## src/rtl/target_scheduler.sv

```systemverilog
// Target scheduler: picks a detected 3x3 grid cell round-robin, hands it to the
// servo, waits for the aim, confirms the target over several frames, then fires.
module target_scheduler #(
    parameter int unsigned DWELL_FRAMES = 30,
    parameter int unsigned FIRE_CYCLES  = 100,
    parameter int unsigned AIM_TIMEOUT  = 50000
) (
    input  logic       clk,
    input  logic       reset,
    input  logic       enable,
    input  logic       frame_end,
    input  logic [8:0] zone_hit,
    output logic       cmd_valid,
    output logic [3:0] cmd_zone,
    input  logic       cmd_ready,
    input  logic       aim_done,
    output logic       fire,
    output logic [3:0] active_zone,
    output logic       busy,
    output logic       timeout
);

    localparam int unsigned ZONES      = 9;
    localparam int unsigned ZONE_W     = 4;
    localparam int unsigned DWELL_W    = 8;
    localparam int unsigned TIMER_W    = 16;
    localparam logic [ZONE_W-1:0]  NO_ZONE    = 4'hF;
    localparam logic [ZONE_W-1:0]  FIRST_LAST = ZONE_W'(ZONES - 1);
    localparam logic [DWELL_W-1:0] DWELL_LAST = DWELL_W'(DWELL_FRAMES - 1);
    localparam logic [TIMER_W-1:0] AIM_LAST   = TIMER_W'(AIM_TIMEOUT - 1);
    localparam logic [TIMER_W-1:0] FIRE_LAST  = TIMER_W'(FIRE_CYCLES - 1);

    typedef enum logic [2:0] {
        S_IDLE,
        S_SELECT,
        S_ISSUE,
        S_AIM,
        S_DWELL,
        S_FIRE
    } state_t;

    state_t              state;
    logic [ZONES-1:0]    hit_mask;
    logic [ZONE_W-1:0]   last_zone;
    logic [TIMER_W-1:0]  aim_timer;
    logic [DWELL_W-1:0]  frame_cnt;
    logic [TIMER_W-1:0]  fire_cnt;

    logic [ZONE_W:0]     rr_sum;
    logic [ZONE_W-1:0]   rr_cand;
    logic [ZONE_W-1:0]   rr_zone;
    logic                rr_found;

    // Round-robin search: first set cell of hit_mask starting just after last_zone
    always_comb begin
        rr_sum   = '0;
        rr_cand  = '0;
        rr_zone  = '0;
        rr_found = 1'b0;
        for (int i = 1; i <= int'(ZONES); i++) begin
            rr_sum = (ZONE_W+1)'(last_zone) + (ZONE_W+1)'(i);
            if (rr_sum >= (ZONE_W+1)'(ZONES)) begin
                rr_sum = rr_sum - (ZONE_W+1)'(ZONES);
            end
            rr_cand = rr_sum[ZONE_W-1:0];
            if (!rr_found && hit_mask[rr_cand]) begin
                rr_zone  = rr_cand;
                rr_found = 1'b1;
            end
        end
    end

    // Scheduler FSM with registered outputs; every exit to IDLE clears busy and the overlay
    always_ff @(posedge clk or posedge reset) begin
        if (reset) begin
            state       <= S_IDLE;
            cmd_valid   <= 1'b0;
            cmd_zone    <= '0;
            fire        <= 1'b0;
            timeout     <= 1'b0;
            busy        <= 1'b0;
            active_zone <= NO_ZONE;
            last_zone   <= FIRST_LAST;
            hit_mask    <= '0;
            aim_timer   <= '0;
            frame_cnt   <= '0;
            fire_cnt    <= '0;
        end else begin
            timeout <= 1'b0;
            case (state)
                S_IDLE: begin
                    if (frame_end && enable && (zone_hit != '0)) begin
                        hit_mask <= zone_hit;
                        busy     <= 1'b1;
                        state    <= S_SELECT;
                    end
                end
                S_SELECT: begin
                    if (!enable || !rr_found) begin
                        busy  <= 1'b0;
                        state <= S_IDLE;
                    end else begin
                        cmd_zone    <= rr_zone;
                        active_zone <= rr_zone;
                        cmd_valid   <= 1'b1;
                        state       <= S_ISSUE;
                    end
                end
                S_ISSUE: begin
                    // Handshake always completes; enable only decides where we go next
                    if (cmd_ready) begin
                        cmd_valid <= 1'b0;
                        aim_timer <= '0;
                        if (enable) begin
                            state <= S_AIM;
                        end else begin
                            busy        <= 1'b0;
                            active_zone <= NO_ZONE;
                            state       <= S_IDLE;
                        end
                    end
                end
                S_AIM: begin
                    if (!enable) begin
                        busy        <= 1'b0;
                        active_zone <= NO_ZONE;
                        state       <= S_IDLE;
                    end else if (aim_done) begin
                        frame_cnt <= '0;
                        state     <= S_DWELL;
                    end else if (aim_timer == AIM_LAST) begin
                        timeout     <= 1'b1;
                        busy        <= 1'b0;
                        active_zone <= NO_ZONE;
                        state       <= S_IDLE;
                    end else begin
                        aim_timer <= aim_timer + TIMER_W'(1);
                    end
                end
                S_DWELL: begin
                    if (!enable) begin
                        busy        <= 1'b0;
                        active_zone <= NO_ZONE;
                        state       <= S_IDLE;
                    end else if (frame_end) begin
                        if (!zone_hit[cmd_zone]) begin
                            busy        <= 1'b0;
                            active_zone <= NO_ZONE;
                            state       <= S_IDLE;
                        end else if (frame_cnt == DWELL_LAST) begin
                            fire     <= 1'b1;
                            fire_cnt <= '0;
                            state    <= S_FIRE;
                        end else begin
                            frame_cnt <= frame_cnt + DWELL_W'(1);
                        end
                    end
                end
                S_FIRE: begin
                    // Pulse runs to completion regardless of enable
                    if (fire_cnt == FIRE_LAST) begin
                        fire        <= 1'b0;
                        last_zone   <= cmd_zone;
                        busy        <= 1'b0;
                        active_zone <= NO_ZONE;
                        state       <= S_IDLE;
                    end else begin
                        fire_cnt <= fire_cnt + TIMER_W'(1);
                    end
                end
                default: begin
                    cmd_valid   <= 1'b0;
                    fire        <= 1'b0;
                    busy        <= 1'b0;
                    active_zone <= NO_ZONE;
                    state       <= S_IDLE;
                end
            endcase
        end
    end

endmodule

```

## config.mk

```make
export PLATFORM = ihp-sg13g2
export DESIGN_NAME = target_scheduler
export DESIGN_NICKNAME = d
export VERILOG_FILES = /design/src/rtl/target_scheduler.sv
export SDC_FILE = /design/constraint.sdc
export NUM_CORES = 1
export LEC_CHECK = 0
export BUFFER_PORTS_ARGS = -buffer_cell sg13g2_buf_4
export CORE_MARGIN = 20
export CORE_UTILIZATION = 36
export DETAILED_ROUTE_END_ITERATION = 12
export PLACE_DENSITY = 0.51
export SKIP_LAST_GASP = 1
export SLEW_MARGIN = 20
export SYNTH_ARGS = -nofsm -noshare
export SYNTH_HDL_FRONTEND = slang
export SYNTH_SLANG_ARGS = --single-unit
```

## constraint.sdc

```tcl
create_clock -name clk -period 1.7 [get_ports clk]
set_clock_uncertainty 0.05 [all_clocks]
set_input_delay 0.34 -clock clk [delete_from_list [all_inputs] [get_ports clk]]
set_output_delay 0.34 -clock clk [all_outputs]
set_load 0.02 [all_outputs]
```

==> results of run 1 <==
[per-layer routing]
layer | vias up | routed length [µm] | share of wire, %
Metal1 | 3353 | - | -
Metal2 | 3158 | 14110 | 50
Metal3 | 232 | 13000 | 46
Metal4 | 2 | 1364 | 4.8
Metal5 | - | 32 | 0.11
[path summary, 6_finish.rpt]
check	from	to	slack, ps	depth (start not counted)
max in group asynchronous	reset	aim_timer[7]	890	4
min reg2reg	fire	fire	240	2
max	last_zone[3]	active_zone[1]	-320	13
max reg2reg	last_zone[3]	active_zone[1]	-320	13
min in group asynchronous	reset	aim_timer[1]	250	2
min	aim_done	timeout	170	2
[state kept, by name, indices dropped and copies added (netlist names)]
signal,cells
timeout,1
state,3
fire_cnt,16
last_zone,4
cmd_zone,4
active_zone,4
hit_mask,9
fire,1
busy,1
frame_cnt,8
cmd_valid,1
aim_timer,16
[per-stage QoR]
stage	area (µm²)	setup WS (ps)	hold WS, ps	setup TNS (ps)
6_report	13770	-317.5	169.7	-3218
5_1_grt	13770	-420.9	157.3	-4634
4_1_cts	13490	-250.1	147.6	-2420
3_5_place_dp	12370	-384.0	230.4	-5424
3_3_place_gp	12370	-388.8	243.1	-5516
2_1_floorplan	10480	-69.86	221.7	-383.3
[cell usage in the layout, fill, tap and decap left out, types with 9 or more instances in the layout]
| master | Yosys | layout |
|---|---|---|
| a22oi_1 | 32 | 32 |
| o21ai_1 | 84 | 84 |
| buf_2 | 12 | 41 |
| nand4_1 | 9 | 9 |
| or2_1 | 12 | 10 |
| buf_1 | 35 | 241 |
| nor2b_1 | 22 | 18 |
| a221oi_1 | 23 | 23 |
| or4_1 | 9 | 9 |
| nand3b_1 | 11 | 11 |
| buf_4 | 6 | 33 |
| nand2_1 | 65 | 61 |
| nand2b_1 | 16 | 16 |
| nor2_1 | 71 | 66 |
| xnor2_1 | 12 | 12 |
| a21o_1 | 21 | 20 |
| buf_8 | 12 | 24 |
| mux2_1 | 23 | 23 |
| a21oi_1 | 47 | 43 |
| xor2_1 | 14 | 14 |
| nand3_1 | 32 | 32 |
| inv_1 | 36 | 44 |
| dfrbpq_1 | 68 | 63 |
| buf_16 | 2 | 16 |
| and2_1 | 27 | 27 |
| and3_1 | 11 | 9 |
| nor3_1 | 19 | 15 |
[timing repair]
action / in CTS / in global routing
gates resized for setup: 28 / 31
pin swaps: 23 / 28
setup buffers: 19 / 16
setup endpoints to repair: 17 / 45
[report_power, final]
group          total, W  internal, W  switching (W)
Sequential      0.00304      0.00274       0.000306
Combinational   0.00277      0.00132        0.00145
Clock           0.00205      0.00145       0.000599
Total           0.00786      0.00551        0.00236
[layout make-up]
| type | count | area [µm²] |
|---|---|---|
| fill | 1766 | 14570 |
| multi-input combinational | 593 | 6243 |
| sequential | 68 | 3340 |
| timing repair buffer | 335 | 3121 |
| clock buffer | 20 | 771.1 |
| inverter | 39 | 228.6 |
| clock inverter | 12 | 65.32 |
[cell families (layout without fill, tap and decap cells)]
logic type	Yosys count	count (layout)	synth area share, %
and+or+nand+nor	334	334	29.13
AOI/OAI and AO/OA	207	207	20.40
buffers and inverters	106	406	9.980
DFF	68	68	31.81
xor gates and xnor gates	26	26	3.604
muxes	26	26	5.077
==> reports/metrics.cfg, run 1 <==
[floorplan]
io_pins=27
tap_cells=0
die_h_um=210.6
chip_width_um=210.6
core_region_area_um2=28340
rows=44
floorplan.die_area_um2=44340
initial_utilization_pct=36.95

[detailed_routing]
vias=6745
detail_route.vias_per_cell=6.321
drtPass1Iterations=5
wire_per_inst_um=26.72
wl_um=28510
route.antenna.remaining_nets=0
drt_first_iter_violations=481
drc_errors=0

[power]
fin_total_pwr_w=0.007865
pwr_density_cell_nw_per_um2=571.2
worst_ir_drop_vdd_mv=7.981
leakage_nw=983.2

[clocking]
clkSinkCount=68
tritoncts=built
holdBufCountCts=0
path_clk_slew_ps=30
numCtsBuffers=17
clk-insertion-delay-late_ps=300
clock_path_buffers=2
cts_root_buf=buf_8
htreeDepth=4

[synth]
synth_warnings=1
yosysMostFrequentCell=o21ai_1
post_synth_instance_area_um2=10470
synth_top_cell_area_share_pct=31.81
netlist-cell-type-count=39
synth-main-ff-cell=dfrbpq_1
netlist_top_cells_count=o21ai_1 (84), nor2_1 (71), dfrbpq_1 (68), nand2_1 (65), a21oi_1 (47)
postSynthNetCount=782
yosys-top-cells-area=dfrbpq_1 (32%), o21ai_1 (7.3%), nor2_1 (4.9%)
postSynthRegisterBits=68
yosys.area.top_type=dfrbpq_1
synthCells=767
synth_seq_area_share_pct=31.81
synth_area_per_cell_um2=13.65

[global_routing]
global_route.peak_usage_layer=Metal2
grtUsagemetal4_pct=0.1790
first_global_vias=6663
grt_max_degree=17
gr-usage-metal2_pct=20.30
global_route.overflow_total=0
gr-usage-all-layers_pct=8.468
wire_length_of_the_first_global_routing_pass_um=44070
initial_antenna_violation_count=0
grtUsagemetal3_pct=14.08

[place]
global_placement_routability_congestion=0.5135
place_hpwl_um=22730
numPlacedInstances=1001
portBuffers=26

[cells_and_area]
final_non_filler_cells=1067
area.growth.synth_to_final_pct=31.48
utilization_pct=48.59
nNetsFinal=1069
post_route_cells_drive_above_1_share_pct=15.56
antenna_cells_inserted=0

[sta]
final_max_slew_viol_count=0
timing.fmax_mhz=495.7
worst_pin_slew_ps=316.6
timing.final.crit_share_pct=118.7
finalSetupViolCount=11
hold_viol=0
minimum_setup_slack_in_the_final_design_ps=-317.5
max_fanout_violation_count=1
max-slew-margin-rel_pct=87.37
rsz_0062_raised_after_global_routing=true
timing.final.crit_period_ps=2018

[setup_path]
worst_path_max_delay_cell=dfrbpq_2
path_max_fanout=8
critical_path_buf_inv_count=5
critical-path-max-stage-delay_ps=230
ordered_cell_list_for_the_critical_path=buf_8 -> xor2_1 -> buf_8 -> buf_1 -> a221oi_1 -> a221oi_1 -> buf_2 -> nor4_2 -> nand4_1 -> buf_8 -> nor2b_1 -> and3_1 -> a21o_1
critical_path_required_ps=1830
worst-endpoint-arrival_ps=2150
critPathLaunchType=register
critPathMostFrequentCell=buf_8
timing_worst_setup_path_type=register to register
critical-path-top-delay-family=simple AND/OR/NAND/NOR gates
timing.critical_path.to_type=register

[min_path]
worstHoldPathType=input port to register

[flow_run]
maxcap_viol_count=0

[run_status]
status=finished, violations left
violations=max-fanout violations, negative setup slack

(Power assumes the default switching activity.)
==> run 2, diff against run 1 <==
CAP_MARGIN = 20   (was unset)
SETUP_SLACK_MARGIN = 0.05   (was unset)
==> run 2 against run 1 <==
Highest routed layer unchanged. Via count down 0.71%. Flip-flop and latch count is the same. Final cell count is 0.47% higher. Global-route usage increased by 0.19 points. Clock power hardly changed. Non-clock buffer count increased by 8. Power shrank 0.32%. Critical path depth unchanged. The flow still finishes with violations (max-fanout violations, negative setup slack). Register-to-register slack got worse by 70 ps. Worst hold slack improved by 5.2 ps. First-iteration DRC count decreased by 19%.
==> reports/metrics.cfg, run 2 (synthesis results as in run 1) <==
[sta]
finalSetupViolCount=15
worst_hold_check_slack_ps=174.9
max_fanout_violation_count=1
final_max_slew_viol_count=0
minimum_setup_slack_in_the_final_design_ps=-383.8
timing.fmax_mhz=479.9
timing.final.crit_share_pct=122.6
rsz_0062_raised_after_global_routing=true
worst_pin_slew_ps=291.9
max-slew-margin-rel_pct=88.36
timing.final.crit_period_ps=2084
hold_viol=0

[floorplan]
initial_utilization_pct=36.95
chip_width_um=210.6
tap_cells=0
io_pins=27
die_h_um=210.6
floorplan.die_area_um2=44340
core_region_area_um2=28340
rows=44

[detailed_routing]
detail_route.vias_per_cell=6.247
drtPass1Iterations=5
route.antenna.remaining_nets=0
vias=6697
drt_first_iter_violations=389
drc_errors=0
wire_per_inst_um=26.86
wl_um=28800
routed-wl-metal4_um=909
metal2Wirelength_um=13970
metal3WireLength_um=13890

[clocking]
tritoncts=built
clk-insertion-delay-late_ps=310
cts_root_buf=buf_8
htreeDepth=4
path_clk_slew_ps=30
holdBufCountCts=0
clkSinkCount=68
numCtsBuffers=17
clock_path_buffers=2

[cells_and_area]
antenna_cells_inserted=0
final_non_filler_cells=1072
top_regs=aim_timer: 16 flops, fire_cnt: 16 flops, hit_mask: 9 flops
area.growth.synth_to_final_pct=30.96
layout.cells.most_common_list=buf_1 (247), o21ai_1 (84), nor2_1 (69)
final_common_cell=buf_1
nNetsFinal=1077
utilization_pct=48.39
final_area_um2=13720
post_route_cells_drive_above_1_share_pct=14.27
nFillCells=1731

[setup_path]
worst-r2r-setup-slack_ps=-380
r2r_start=last_zone[3]
critical_path_required_ps=1830
worst-r2r-cell-count=13
timing.critical_path.to_type=register
worst-endpoint-arrival_ps=2220
path_max_fanout=4
timing_worst_setup_path_type=register to register
critPathLaunchType=register
crit_reg_reg_endpoint=cmd_zone[0]

[min_path]
timing.hold.worst_endpoint=timeout
holdPathStages=2
worstHoldPathType=input port to register
min_from=aim_done

[power]
worst_ir_drop_vdd_mv=9.167
power.clock.fraction_pct=26.0
swShare_pct=30.21
leakage_nw=991.8
power.share.combinational_pct=35.1
fin_total_pwr_w=0.007840
pwr_density_cell_nw_per_um2=571.6
int_pwr_w=0.005470
sequentialPowerShare_pct=38.9
p_sw_w=0.002369

[run_status]
violations=max-fanout violations, negative setup slack
status=finished, violations left

[place]
place_hpwl_um=22870
postPlaceCellArea_um2=12310
global_placement_routability_congestion=0.5204
portBuffers=26
numPlacedInstances=1005

[global_routing]
initial_antenna_violation_count=0
global_route.overflow_total=0
gr-usage-all-layers_pct=8.660
wire_length_of_the_first_global_routing_pass_um=44340
grt_max_degree=17
first_global_vias=6723

[flow_run]
maxcap_viol_count=0

-- run 2: worst max-delay path by stage --
stage / startpoint / end / depth (start not counted)
2_1_floorplan: last_zone[3] / cmd_zone[3] / 13
3_5_place_dp: last_zone[3] / cmd_zone[0] / 13
3_3_place_gp: last_zone[0] / cmd_zone[3] / 12
6_report: last_zone[3] / cmd_zone[0] / 13
5_1_grt: last_zone[1] / cmd_zone[0] / 14
4_1_cts: last_zone[3] / cmd_zone[0] / 13
-- run 2: per-layer routing --
layer | global-route usage, % | vias up | share of wire [%]
Metal1 | - | 3362 | -
Metal2 | 19.94 | 3136 | 49
Metal3 | 15.11 | 192 | 48
Metal4 | 0.07956 | 7 | 3.2
Metal5 | 0 | - | 0.083
-- run 2: stage by stage --
step,worst slack [ps],TNS [ps]
detailed placement,-624.9,-6622
global route,-466.4,-6392
CTS,-269.9,-2536
global placement,-503.2,-4727
finish,-383.8,-3165
floorplan,-69.76,-383.1
-- run 2: repair_timing --
item / in CTS / in global routing
setup buffers: 20 / 18
pin swaps: 23 / 34
endpoints found under the setup margin: 15 / 45
resized for setup: 25 / 28
-- run 2: layout make-up --
type                            count  area (µm²)  share of cell area [%]
Inverter                           39       226.8                   1.654
Clock buffer                       17       749.3                   5.464
Clock inverter                     12       65.32                  0.4763
Sequential cell                    68        3339                   24.34
Timing Repair Buffer              343        3130                   22.82
Multi-Input combinational cell    593        6205                   45.24
-- run 2: worst max-delay path: stages, from the launching register on --
cell and delay, ps:
dfrbpq_2 200, buf_8 90, buf_8 70, xor2_1 100
buf_2 110, o21ai_1 130, buf_1 110, nand2_2 50
a221oi_1 220, or4_1 210, o21ai_1 80, mux4_1 220
or4_1 230, and2_1 80
-- run 2: power by group through the flow --
stage                     logic (W)  registers (W)  clock network [W]
after floorplan             0.00157        0.00294                  0
after global placement      0.00256        0.00306                  0
after detailed placement    0.00259        0.00307                  0
after CTS                   0.00264        0.00305            0.00207
after global routing        0.00300        0.00310            0.00216
final                       0.00275        0.00305            0.00204
==> run 3, diff against run 2 <==
SETUP_SLACK_MARGIN = 0.5   (was 0.05)
==> run 3 against run 2 <==
The flow still finishes with violations (max-fanout violations, negative setup slack). Worst hold slack worse by 8.6 ps. Power is 2.8% higher. Non-clock buffer count is 41 higher. Largest cell class unchanged.
==> reports/metrics.cfg, run 3 (synthesis results as in run 1) <==
[cells_and_area]
utilization_pct=50.74
antenna_cells_inserted=0
layout.cells.most_common_list=buf_1 (260), o21ai_1 (84), nor2_1 (63)
final_common_cell=buf_1
nFillCells=1730
top_regs=aim_timer: 16 flops, fire_cnt: 16 flops, hit_mask: 9 flops
post_route_cells_drive_above_1_share_pct=20.93
area.growth.synth_to_final_pct=37.30
nNetsFinal=1118

[run_status]
violations=max-fanout violations, negative setup slack
status=finished, violations left

[detailed_routing]
drc_errors=0
route.antenna.remaining_nets=0
vias=6937
wire_per_inst_um=26.39
drtPass1Iterations=5
drt_first_iter_violations=460
wl_um=29370
detail_route.vias_per_cell=6.233

[floorplan]
tap_cells=0
rows=44
io_pins=27
floorplan.die_area_um2=44340
initial_utilization_pct=36.95
core_region_area_um2=28340
chip_width_um=210.6
die_h_um=210.6

[flow_run]
maxcap_viol_count=0

[place]
portBuffers=26
global_placement_routability_congestion=0.5368
place_hpwl_um=23050

[clocking]
holdBufCountCts=0
htreeDepth=4
tritoncts=built
path_clk_slew_ps=30
clk-insertion-delay-late_ps=300
clkSinkCount=68
cts_root_buf=buf_8
clock_path_buffers=2
numCtsBuffers=17

[power]
worst_ir_drop_vdd_mv=9.084
pwr_density_cell_nw_per_um2=560.5
leakage_nw=953.3
fin_total_pwr_w=0.008060

[sta]
timing.final.crit_share_pct=118.8
hold_viol=0
max-slew-margin-rel_pct=89.51
timing.final.crit_period_ps=2020
worst_pin_slew_ps=263.1
final_max_slew_viol_count=0
max_fanout_violation_count=1
rsz_0062_raised_after_global_routing=true
minimum_setup_slack_in_the_final_design_ps=-319.6
timing.fmax_mhz=495.1
finalSetupViolCount=24

[setup_path]
r2r_start=last_zone[1]
path_max_fanout=6
critical_path_required_ps=1830
critPathLaunchType=register
timing.critical_path.from=last_zone[1]
worst-endpoint-arrival_ps=2150
timing.critical_path.to_type=register
timing_worst_setup_path_type=register to register

[global_routing]
wire_length_of_the_first_global_routing_pass_um=45420
grt_max_degree=17
global_route.overflow_total=0
initial_antenna_violation_count=0
gr-usage-all-layers_pct=8.791
first_global_vias=6689

[min_path]
min_from=aim_done
worstHoldPathType=input port to register

==> run 3: cell count changes in the layout (fill, tap and decap cells not counted), moves of 8 or more <==
cell      previous run  this run
buf_1              247       260
buf_2               46        62
buf_8               19        27
dfrbpq_1            64        50
dfrbpq_2             4        18
nand2_1             63        53
nand2_2              4        14
==> run 3: stage by stage <==
| stage | TNS (ps) | hold slack, ps | setup slack, ps | cell area [µm²] | std cells |
|---|---|---|---|---|---|
| after global routing | -6583 | 133.9 | -414.4 | 14380 | 1113 |
| after floorplan | -382.9 | 221.8 | -69.76 | 10600 | 767 |
| after detailed placement | -6692 | 242.2 | -419.6 | 12390 | 1001 |
| after CTS | -2663 | 180.4 | -273.9 | 13980 | 1088 |
| final | -3774 | 166.3 | -319.6 | 14380 | 1113 |
| after global placement | -6209 | 235.4 | -403.7 | 12390 | 1001 |
==> run 3: layout make-up <==
cell class	instances	area (µm²)	area share [%]
Clock inverter	12	65.32	0.4543
Inverter	39	252.2	1.754
Multi-Input combinational cell	593	6363	44.25
Timing Repair Buffer	384	3585	24.93
Sequential cell	68	3364	23.39
Clock buffer	17	749.3	5.211
==> run 3: repair_timing <==
action / 4_1_cts / 5_1_grt
gates resized for setup: 75 / 43
endpoints found under the setup margin: 68 / 70
pin swaps: 47 / 55
setup buffers: 58 / 25
==> run 3: report_power, final <==
group | switching, W | internal, W | total, W
clock | 0.000601 | 0.00143 | 0.00203
combinational | 0.00150 | 0.00144 | 0.00294
sequential | 0.000336 | 0.00275 | 0.00309
==> run 3: worst max-delay path, cell delays in order, from the launching register on <==
cell      delay (ps)
dfrbpq_2         220
buf_8             90
buf_2             90
and3_1           110
buf_1             80
mux2_1           120
a21oi_1          110
o21ai_1          100
a221oi_1         170
buf_2            140
nand4_1          200
buf_8            140
nand2b_2          70
or4_1            120
and2_1            90
==> run 3: worst paths after layout <==
path                                       to  slack [ps]  cells after the start
worst max-delay path              cmd_zone[3]        -320                     14
worst min-delay path                  timeout         170                      2
worst max register to register    cmd_zone[3]        -320                     14
worst min register to register           fire         250                      2
max in group asynchronous        last_zone[1]         910                      4
min in group asynchronous       aim_timer[13]         200                      2
==> run 3: routing by layer <==
metal	routed length, µm	GRT usage, %	up-vias
Metal3	12210	12.99	275
Metal5	43	0	-
Metal4	1654	0.2486	7
Metal2	15460	23.11	3201
Metal1	-	-	3454
